$ cat config.mk
export PLATFORM = ihp-sg13g2
export DESIGN_NAME = vram_port_arbiter
export DESIGN_NICKNAME = d
export VERILOG_FILES = /design/src/rtl/vram_port_arbiter.sv
export SDC_FILE = /design/constraint.sdc
export NUM_CORES = 1
export LEC_CHECK = 0
export BUFFER_PORTS_ARGS = -buffer_cell sg13g2_buf_2
export CORE_MARGIN = 25
export CORE_UTILIZATION = 51
export CTS_CLUSTER_SIZE = 6
export DETAILED_ROUTE_END_ITERATION = 16
export GPL_ROUTABILITY_DRIVEN = 0
export PLACE_DENSITY = 0.83
export SYNTH_ARGS = -nofsm -noshare
export SYNTH_HDL_FRONTEND = slang
export SYNTH_SLANG_ARGS = --single-unit
$ cat constraint.sdc
create_clock -name Clk_CPU -period 1.3 [get_ports Clk_CPU]
set_input_delay 0.065 -clock Clk_CPU [delete_from_list [all_inputs] [get_ports Clk_CPU]]
set_output_delay 0.065 -clock Clk_CPU [all_outputs]
set_load 0.03 [all_outputs]
$ cat src/rtl/vram_port_arbiter.sv
// Char_Ram port-A arbiter: single-cycle CPU character writes take priority over
// a background whole-screen fill engine; one registered port-A write per cycle.
module vram_port_arbiter #(
  parameter int COLS = 80,
  parameter int ROWS = 60
) (
  input  logic        Clk_CPU,
  input  logic        rst,
  input  logic        cpu_we,
  input  logic [13:0] cpu_addr_x_y,
  input  logic [10:0] cpu_data,
  input  logic        fill_start,
  input  logic        fill_abort,
  input  logic [10:0] fill_data,
  output logic        vram_we,
  output logic [12:0] vram_addr,
  output logic [10:0] vram_data,
  output logic        busy,
  output logic        fill_done,
  output logic        range_err
);

  localparam int          CELLS     = COLS * ROWS;
  localparam logic [12:0] LAST_ADDR = 13'(CELLS - 1);

  typedef enum logic {IDLE, FILL} state_t;

  state_t      state_reg, state_next;
  logic [12:0] count_reg, count_next;
  logic [10:0] word_reg, word_next;
  logic        we_next, done_next, err_next;
  logic [12:0] addr_next;
  logic [10:0] data_next;

  logic [7:0]  cpu_x;
  logic [5:0]  cpu_y;
  logic        cpu_in_range;
  logic [12:0] cpu_lin;

  assign cpu_x        = cpu_addr_x_y[7:0];
  assign cpu_y        = cpu_addr_x_y[13:8];
  assign cpu_in_range = (int'(cpu_x) < COLS) && (int'(cpu_y) < ROWS);
  // Full-width multiply, then keep the low 13 bits of the linear address.
  assign cpu_lin      = 13'(int'(cpu_y) * COLS + int'(cpu_x));

  assign busy = (state_reg == FILL);

  always_comb begin
    state_next = state_reg;
    count_next = count_reg;
    word_next  = word_reg;
    we_next    = 1'b0;
    addr_next  = vram_addr;
    data_next  = vram_data;
    done_next  = 1'b0;
    err_next   = range_err;

    if (cpu_we) begin
      if (cpu_in_range) begin
        we_next   = 1'b1;
        addr_next = cpu_lin;
        data_next = cpu_data;
      end else begin
        err_next = 1'b1;
      end
    end

    case (state_reg)
      IDLE: begin
        if (fill_start) begin
          word_next  = fill_data;
          count_next = '0;
          state_next = FILL;
        end
      end
      FILL: begin
        // Abort beats both a concurrent start and the fill slot of this cycle.
        if (fill_abort) begin
          state_next = IDLE;
          done_next  = 1'b1;
        end else if (!cpu_we) begin
          we_next   = 1'b1;
          addr_next = count_reg;
          data_next = word_reg;
          if (count_reg == LAST_ADDR) begin
            state_next = IDLE;
            done_next  = 1'b1;
          end else begin
            count_next = count_reg + 13'd1;
          end
        end
      end
      default: state_next = IDLE;
    endcase
  end

  always_ff @(posedge Clk_CPU or posedge rst) begin
    if (rst) begin
      state_reg <= IDLE;
      count_reg <= '0;
      word_reg  <= '0;
      vram_we   <= 1'b0;
      vram_addr <= '0;
      vram_data <= '0;
      fill_done <= 1'b0;
      range_err <= 1'b0;
    end else begin
      state_reg <= state_next;
      count_reg <= count_next;
      word_reg  <= word_next;
      vram_we   <= we_next;
      vram_addr <= addr_next;
      vram_data <= data_next;
      fill_done <= done_next;
      range_err <= err_next;
    end
  end

endmodule

==> results of run 1 <==
==> worst paths after layout <==
kind                                           from                        to  slack [ns]  depth (start not counted)
setup / recovery           count_reg[4]$_DFFE_PP0P_  count_reg[4]$_DFFE_PP0P_        0.09                          7
hold / removal                        fill_data[10]  word_reg[10]$_DFFE_PP0P_        0.02                          2
setup reg to reg           count_reg[4]$_DFFE_PP0P_  count_reg[4]$_DFFE_PP0P_        0.09                          7
hold reg to reg               range_err$_DFFE_PP0P_     range_err$_DFFE_PP0P_        0.30                          1
max in group asynchronous                       rst    vram_addr[1]$_DFF_PP0_        0.72                          4
min in group asynchronous                       rst   vram_addr[10]$_DFF_PP0_        0.11                          2
==> cell type report <==
type,count,area share [%]
Sequential cell,52,43.3
Multi-Input combinational cell,193,35.5
Timing Repair Buffer,109,15.8
Inverter,29,2.81
Clock buffer,9,2.22
Clock inverter,4,0.370
==> metal layers <==
metal | share of wire [%] | global-route usage, % | wire length, um
Metal5 | 0 | 0 | 0
Metal4 | 2.3 | 0 | 227
Metal3 | 48 | 10.4 | 4870
Metal2 | 49 | 14.7 | 4970
==> what timing repair did <==
item,4_1_cts,5_1_grt
endpoints found under the setup margin,0,6
setup buffers,0,4
resized for setup,0,2
==> synth_stat cells (2+ instances only) <==
library cell,number
nand2_1,10
a21oi_1,10
buf_8,4
xnor2_1,9
buf_1,6
nand3_1,17
nand4_1,12
and2_1,5
nand2b_1,5
dfrbpq_1,52
xor2_1,10
a22oi_1,25
or3_1,5
buf_2,5
nor2_2,2
or2_1,2
nor2_1,11
and4_1,3
mux2_1,11
o21ai_1,39
nor2b_1,2
inv_1,27
a21o_1,7
==> worst max-delay path: cells and delay by family, from the launching register on <==
| family | cells | cell delay (ns) |
|---|---|---|
| simple gates | 3 | 0.43 |
| buf+inv | 1 | 0.16 |
| compound gates | 3 | 0.29 |
| flops | 1 | 0.21 |
==> logic make-up after synthesis <==
group | count (synthesis)
simple gates | 81
buf+inv | 45
flops | 52
xor+xnor | 19
compound gates | 82
mux | 11
==> power by group through the flow <==
stage | logic [mW] | registers [mW] | clock network, mW
2_1_floorplan | 0.352 | 2.82 | 0
3_3_place_gp | 0.818 | 2.64 | 0
3_5_place_dp | 0.831 | 2.66 | 0
4_1_cts | 0.836 | 2.63 | 0.607
5_1_grt | 0.921 | 2.65 | 0.666
6_report | 0.842 | 2.63 | 0.599
==> flow_metrics.py, run 1 <==
metrics = {
    "cts": {
        "clock_latency_ns": 0.23,
        "cts_buffers": 9,
        "h-tree-depth": 3,
        "cts.sinks": 52,
        "cts.clk_slew.worst_paths_ns": 0.05,
        "clockBufferDepth": 2,
        "ctsRootBufferMaster": "buf_4",
        "cts_tree": "built",
        "hold_buffers": 0,
    },
    "detailed_routing": {
        "viasPerCell": 6.15,
        "drc": 0,
        "drt_iter0_drc": 131,
        "vias": 2436,
        "ant_nets": 0,
        "wl_per_cell_um": 25.4,
        "firstDrtPassIters": 4,
        "finalWirelength_mm": 10.1,
    },
    "pwr": {
        "power_frac_seq_pct": 64.6,
        "leakage_nw": 245,
        "power.total_mw": 4.07,
        "comb_power_share_pct": 20.7,
        "power.switching_uw": 945,
        "clkPwrFrac_pct": 14.7,
        "sw_frac_of_total_pct": 23.2,
        "peakVddDrop_mv": 6.88,
        "p_per_area_mw_per_mm2": 691,
        "intPower_mw": 3.12,
    },
    "critical_path": {
        "cp_common_cell": "a21oi_1",
        "crit_chain": "and4_1 -> and3_2 -> a21oi_1 -> o21ai_1 -> buf_2 -> or3_1 -> a21oi_1",
        "crit_slowest_cell": "dfrbpq_2",
        "worstPathRequired_ns": 1.41,
        "path_max_fanout": 8,
        "critical_path_class": "reg -> reg",
        "critPathCaptureType": "flop",
        "worst_setup_path_start_kind": "flop",
        "crit_arrival_ns": 1.31,
        "max_stage_delay_ns": 0.21,
    },
    "timing": {
        "relSlewSlack_pct": 90.8,
        "clock_skew_ns": 0.00452,
        "period_needed_ns": 1.21,
        "tightestPinTransition_ns": 0.230,
        "setup_ws_ns": 0.0937,
        "fanout_violations": 0,
        "fmax_mhz": 829,
        "hold_slack_ns": 0.0235,
        "drv_slew": 0,
        "fin_crit_sh_pct": 92.8,
        "hold_viol_final": 0,
        "finalSetupViolCount": 0,
        "tns_ns": 0,
    },
    "layout": {
        "synthToLayoutAreaGrowth_pct": 17.7,
        "design_area_mm2": 0.00588,
        "seq_area_mm2": 0.00255,
        "multi_input_area_mm2": 0.00209,
        "nets": 435,
        "final_common_cell": "buf_2",
        "n_fill_cell": 488,
        "drive_above_1_share_pct": 24.2,
        "num_antenna_cells": 0,
        "final_cell_mix": "76 x buf_2, 51 x dfrbpq_1, 39 x o21ai_1, 33 x buf_1, 31 x inv_1",
        "postLayoutCoreUtil_pct": 63.3,
        "post_layout_nonfiller_instances": 396,
    },
    "synth": {
        "muxShareOfSynthArea_pct": 3.99,
        "synth_comb_area_leader": "compound AO/OA/AOI/OAI gates",
        "yosysSeqAreaShare_pct": 51.0,
        "yosys.area.top_type": "dfrbpq_1",
        "synth_cells": 290,
        "synth_compound_area_share_pct": 16.4,
        "synth_seq_cells": 52,
        "yosysWarnings": 1,
        "syn_nets": 331,
        "synth_top_area_share_pct": 51.0,
        "syn_area_mm2": 0.00500,
        "yosys.area_share.simple_pct": 15.9,
        "yosysUniqueCellTypes": 34,
        "synth.area.top_cells": "dfrbpq_1 51%, o21ai_1 7.1%, a22oi_1 5.4%, mux2_1 4.0%, nand3_1 3.1%",
        "syn_area_per_cell_um2": 17.2,
        "ys.flop_type": "dfrbpq_1",
        "synth-xor-area-share_pct": 5.52,
    },
    "min_path": {
        "min_path_type": "in -> reg",
    },
    "floorplanning": {
        "start_util_pct": 53.8,
        "tap-cell-count": 0,
        "coreArea_mm2": 0.00930,
        "die_area_mm2": 0.0222,
        "pin_count": 69,
        "die_w_um": 149,
        "die_height_um": 149,
        "row_count": 25,
    },
    "place": {
        "port_buffers": 68,
        "placed_area_mm2": 0.00570,
        "hpwl_mm": 8.18,
        "pre_cts_slack_ns": 0.0433,
        "dp.cells": 379,
    },
    "job": {
        "drv_cap": 0,
    },
    "run_status": {
        "run_status": "finished clean",
    },
    "grt": {
        "grt_max_degree": 9,
        "antenna_found_initial": 0,
        "grt_pass1_vias": 2523,
        "grt_use_total_pct": 6.15,
        "grt-ovfl-total": 0,
        "grt_pass1_wl_mm": 15.6,
    },
}
(Power assumes the default switching activity.)
==> run 2: changes to the inputs <==
--- a/config.mk
+++ b/config.mk
@@ -7,11 +7,11 @@
 export LEC_CHECK = 0
 export BUFFER_PORTS_ARGS = -buffer_cell sg13g2_buf_2
 export CORE_MARGIN = 25
-export CORE_UTILIZATION = 51
+export CORE_UTILIZATION = 45
 export CTS_CLUSTER_SIZE = 6
 export DETAILED_ROUTE_END_ITERATION = 16
 export GPL_ROUTABILITY_DRIVEN = 0
-export PLACE_DENSITY = 0.83
+export PLACE_DENSITY = 0.75
 export SYNTH_ARGS = -nofsm -noshare
 export SYNTH_HDL_FRONTEND = slang
 export SYNTH_SLANG_ARGS = --single-unit
==> run 2 against run 1 <==
  * Utilization down 8.1 points
  * Sequential share of layout area about the same
  * Die area up 8.8%
  * Non-clock buffer count is 1 lower
  * First-iteration DRC count rose by 16%
  * Highest routed layer is now Metal5
  * Via count is 0.37% higher
==> flow_metrics.py, run 2 (synthesis gave the netlist of run 1 again) <==
metrics = {
    "detailed_routing": {
        "wirelength_metal2_mm": 5.21,
        "firstDrtPassIters": 4,
        "drt_iter0_drc": 152,
        "dr_wl_metal4_um": 322,
        "metal3WireLength_mm": 5.04,
        "ant_nets": 0,
        "wl_per_cell_um": 26.8,
        "finalWirelength_mm": 10.6,
        "top_layer": "Metal5",
        "drc": 0,
        "vias": 2445,
        "viasPerCell": 6.19,
    },
    "timing": {
        "fanout_violations": 0,
        "tightestPinTransition_ns": 0.228,
        "relSlewSlack_pct": 90.9,
        "drv_slew": 0,
        "hold_viol_final": 0,
        "fmax_mhz": 792,
        "fin_crit_sh_pct": 97.2,
        "setup_ws_ns": 0.0369,
        "period_needed_ns": 1.26,
        "clock_skew_ns": 0.00506,
        "finalSetupViolCount": 0,
    },
    "layout": {
        "final_common_cell": "buf_2",
        "drive_above_1_share_pct": 24.6,
        "num_antenna_cells": 0,
        "multi_input_area_mm2": 0.00209,
        "nets": 434,
        "final_cell_mix": "77 x buf_2, 51 x dfrbpq_1, 39 x o21ai_1, 31 x inv_1, 30 x buf_1",
        "postLayoutCoreUtil_pct": 55.1,
        "n_fill_cell": 587,
        "synthToLayoutAreaGrowth_pct": 17.8,
        "seq_area_mm2": 0.00255,
    },
    "floorplanning": {
        "start_util_pct": 46.8,
        "die_area_mm2": 0.0241,
        "row_count": 27,
        "tap-cell-count": 0,
        "die_height_um": 155,
        "die_w_um": 155,
        "pin_count": 69,
        "coreArea_mm2": 0.0107,
    },
    "critical_path": {
        "r2r_cells": 7,
        "critical_path_class": "reg -> reg",
        "reg2reg_to": "count_reg[4]$_DFFE_PP0P_",
        "worst_setup_path_start_kind": "flop",
        "path_max_fanout": 8,
        "critPathCaptureType": "flop",
        "worstPathRequired_ns": 1.40,
        "reg2reg_setup_slack_ns": 0.04,
        "crit_arrival_ns": 1.36,
        "r2r-start": "count_reg[4]$_DFFE_PP0P_",
    },
    "pwr": {
        "sw_frac_of_total_pct": 23.4,
        "power_frac_seq_pct": 64.5,
        "intPower_mw": 3.12,
        "power.switching_uw": 956,
        "leakage_nw": 332,
        "peakVddDrop_mv": 10.4,
        "p_per_area_mw_per_mm2": 693,
        "clkPwrFrac_pct": 14.7,
        "comb_power_share_pct": 20.8,
    },
    "cts": {
        "cts.sinks": 52,
        "cts_tree": "built",
        "h-tree-depth": 3,
        "cts.clk_slew.worst_paths_ns": 0.05,
        "ctsRootBufferMaster": "buf_4",
        "clock_latency_ns": 0.23,
        "cts_buffers": 9,
        "clockBufferDepth": 2,
    },
    "grt": {
        "grt_max_degree": 9,
        "grt_pass1_vias": 2463,
        "grt-ovfl-total": 0,
        "grt_use_total_pct": 5.94,
        "grt_pass1_wl_mm": 16.0,
        "antenna_found_initial": 0,
    },
    "job": {
        "drv_cap": 0,
    },
    "min_path": {
        "min_path_type": "in -> reg",
        "min_from": "fill_data[7]",
        "hold_depth": 2,
        "min_to": "word_reg[7]$_DFFE_PP0P_",
    },
    "run_status": {
        "run_status": "finished clean",
    },
    "place": {
        "port_buffers": 68,
        "pre_cts_slack_ns": 0.0462,
        "hpwl_mm": 8.51,
    },
}
## run 2: cell count changes in the layout (fill, tap and decap cells not counted), sizes merged
cell / change
buf: -2
dlygate4sd3: +1
## run 2: worst max path at each step
stage / startpoint / endpoint / slack (ns) / depth (start not counted)
6_report: count_reg[4]$_DFFE_PP0P_ / count_reg[4]$_DFFE_PP0P_ / 0.04 / 7
5_1_grt: count_reg[11]$_DFFE_PP0P_ / count_reg[4]$_DFFE_PP0P_ / -0.02 / 7
2_1_floorplan: rst / busy$_DFF_PP0_ / 0.12 / 1
3_5_place_dp: count_reg[4]$_DFFE_PP0P_ / count_reg[1]$_DFFE_PP0P_ / 0.05 / 7
4_1_cts: count_reg[4]$_DFFE_PP0P_ / count_reg[3]$_DFFE_PP0P_ / 0.02 / 7
3_3_place_gp: count_reg[4]$_DFFE_PP0P_ / count_reg[2]$_DFFE_PP0P_ / 0.09 / 7
## run 2: cell type report
cell class / instances / share of cell area [%]
Clock inverter: 4 / 0.370
Multi-Input combinational cell: 193 / 35.5
Inverter: 29 / 2.80
Timing Repair Buffer: 108 / 15.8
Sequential cell: 52 / 43.3
Clock buffer: 9 / 2.22
## run 2: timing repair
item,4_1_cts,5_1_grt
hold buffers,0,1
endpoints found under the hold margin,0,1
setup endpoints to repair,0,13
setup buffers,0,4
resized for setup,0,3
## run 2: layer usage
layer,vias to the layer above,global-route usage (%)
Metal5,-,0
Metal2,1111,14.3
Metal1,1269,-
Metal4,2,0
Metal3,63,9.91
## run 2: power by group through the flow
stage	logic (mW)	registers, mW	clock network [mW]
finish	0.847	2.63	0.600
global route	0.928	2.66	0.686
detailed placement	0.835	2.66	0
CTS	0.842	2.63	0.621
floorplan	0.352	2.82	0
global placement	0.816	2.65	0
## run 2: worst max-delay path, cell delays in order (launching register included)
cell	delay [ns]
dfrbpq_2	0.21
and4_1	0.17
and3_2	0.17
a21oi_1	0.07
o21ai_1	0.17
buf_2	0.16
o21ai_1	0.09
a21oi_1	0.09
## run 2: stage by stage
step / TNS, ns / std cells / hold WS [ns] / total power [mW] / instance area, um2
2_1_floorplan: 0 / 290 / 0.190 / 3.17 / 5000
3_3_place_gp: 0 / 377 / 0.255 / 3.47 / 5680
3_5_place_dp: 0 / 377 / 0.254 / 3.50 / 5680
4_1_cts: 0 / 390 / 0.0122 / 4.10 / 5840
5_1_grt: -0.0244 / 395 / 0.000768 / 4.27 / 5890
6_report: 0 / 395 / 0.0234 / 4.08 / 5890
==> run 3: changes to the inputs <==
--- a/config.mk
+++ b/config.mk
@@ -6,7 +6,6 @@
 export NUM_CORES = 1
 export LEC_CHECK = 0
 export BUFFER_PORTS_ARGS = -buffer_cell sg13g2_buf_2
-export CORE_MARGIN = 25
 export CORE_UTILIZATION = 45
 export CTS_CLUSTER_SIZE = 6
 export DETAILED_ROUTE_END_ITERATION = 16
==> run 3 against run 2 <==
  * Clock skew hardly changed
  * Hold slack worse by 0.0020 ns
  * Utilization grew 0.12 points
  * Non-clock buffer count grew 5
  * Sequential share of layout area is 0.32 points lower
  * Final cell count increased by 1.3%
  * Largest cell class unchanged
==> flow_metrics.py, run 3 (synthesis gave the netlist of run 1 again) <==
metrics = {
    "min_path": {
        "min_path_type": "in -> reg",
        "min_from": "fill_data[6]",
    },
    "floorplanning": {
        "tap-cell-count": 0,
        "row_count": 27,
        "coreArea_mm2": 0.0107,
        "die_w_um": 140,
        "pin_count": 69,
        "die_area_mm2": 0.0197,
        "die_height_um": 140,
        "start_util_pct": 46.6,
    },
    "detailed_routing": {
        "drt_iter0_drc": 179,
        "viasPerCell": 6.09,
        "wl_per_cell_um": 24.8,
        "finalWirelength_mm": 9.94,
        "drc": 0,
        "ant_nets": 0,
        "firstDrtPassIters": 4,
        "vias": 2435,
    },
    "critical_path": {
        "critPathCaptureType": "flop",
        "reg2reg_setup_slack_ns": 0.07,
        "worst_setup_path_start_kind": "flop",
        "startpoint": "count_reg[11]$_DFFE_PP0P_",
        "crit_arrival_ns": 1.33,
        "path_max_fanout": 8,
        "r2r-start": "count_reg[11]$_DFFE_PP0P_",
        "worstPathRequired_ns": 1.40,
        "critical_path_class": "reg -> reg",
    },
    "job": {
        "drv_cap": 0,
    },
    "cts": {
        "clockBufferDepth": 2,
        "ctsRootBufferMaster": "buf_4",
        "cts.sinks": 52,
        "cts_tree": "built",
        "cts_buffers": 9,
        "cts.clk_slew.worst_paths_ns": 0.05,
        "hold_buffers": 0,
        "clock_latency_ns": 0.23,
        "h-tree-depth": 3,
    },
    "grt": {
        "grt_use_total_pct": 6.96,
        "grt_pass1_wl_mm": 15.6,
        "grt-ovfl-total": 0,
        "antenna_found_initial": 0,
        "grt_pass1_vias": 2504,
        "grt_max_degree": 9,
    },
    "timing": {
        "setup_ws_ns": 0.0709,
        "rsz0062_at_grt": "false",
        "period_needed_ns": 1.23,
        "fmax_mhz": 814,
        "fanout_violations": 0,
        "fin_crit_sh_pct": 94.5,
        "tns_ns": 0,
        "hold_viol_final": 0,
        "clock_skew_ns": 0.00539,
        "finalSetupViolCount": 0,
        "relSlewSlack_pct": 91.0,
        "drv_slew": 0,
        "tightestPinTransition_ns": 0.226,
    },
    "layout": {
        "final_common_cell": "buf_2",
        "n_fill_cell": 632,
        "drive_above_1_share_pct": 24.0,
        "seq_area_mm2": 0.00255,
        "design_area_mm2": 0.00593,
        "final_cell_mix": "74 x buf_2, 52 x dfrbpq_1, 39 x o21ai_1, 37 x buf_1, 31 x inv_1",
        "synthToLayoutAreaGrowth_pct": 18.6,
        "num_antenna_cells": 0,
        "nets": 439,
        "multi_input_area_mm2": 0.00209,
    },
    "pwr": {
        "peakVddDrop_mv": 5.76,
        "leakage_nw": 325,
        "power.total_mw": 4.07,
        "p_per_area_mw_per_mm2": 686,
    },
    "run_status": {
        "run_status": "finished clean",
    },
    "place": {
        "pre_cts_slack_ns": 0.0587,
        "port_buffers": 68,
        "placed_area_mm2": 0.00574,
        "hpwl_mm": 7.96,
    },
}
## run 3: changes by cell type in the layout (fill, tap and decap cells not counted)
cell | previous run | this run
dlygate4sd3_1 | 1 | 0
dfrbpq_1 | 51 | 52
buf_2 | 77 | 74
a21oi_2 | 1 | 2
buf_1 | 30 | 37
a21oi_1 | 10 | 9
dfrbpq_2 | 1 | 0
buf_4 | 9 | 11
## run 3: what timing repair did
action / CTS / global route
setup buffers: 0 / 4
resized for setup: 0 / 2
setup endpoints to repair: 0 / 7
## run 3: worst max-delay path, stage by stage (launching register included)
cell and delay (ns):
dfrbpq_1 0.23, nand2b_1 0.12, nor4_2 0.18, a21oi_2 0.09, o21ai_1 0.17, buf_2 0.16, o21ai_1 0.08, a21oi_1 0.08
## run 3: report_power, final
group	switching, mW	internal (mW)
registers	0.101	2.53
logic	0.504	0.328
clock network	0.342	0.265
total	0.947	3.12
## run 3: metrics by stage
stage                     cells  hold slack [ns]  util [%]
after global placement      383            0.256      53.5
final                       400           0.0214      55.3
after detailed placement    383            0.256      53.5
after floorplan             290            0.190         -
after global routing        400          0.00245      55.3
after CTS                   396          0.00602      54.9
## run 3: area by class of cell
cell class | instances | area share, %
clock buffer | 9 | 2.20
clock inverter | 4 | 0.367
inverter | 29 | 2.79
multi-input combinational | 193 | 35.3
sequential | 52 | 43.0
timing repair buffer | 113 | 16.3
## run 3: final timing paths
path	to	cells after the start
max	count_reg[5]$_DFFE_PP0P_	7
min	word_reg[6]$_DFFE_PP0P_	2
max reg2reg	count_reg[5]$_DFFE_PP0P_	7
min reg2reg	vram_data[10]$_DFF_PP0_	2
max in group asynchronous	vram_addr[6]$_DFF_PP0_	5
min in group asynchronous	word_reg[2]$_DFFE_PP0P_	3
## run 3: layer usage
layer / track usage, % / wire length [um] / part of all wire, % / up-vias
Metal1: - / - / - / 1276
Metal3: 11.5 / 4720 / 48 / 58
Metal5: 0 / 0 / 0 / -
Metal4: 0.0708 / 285 / 2.9 / 0
Metal2: 16.9 / 4930 / 50 / 1101
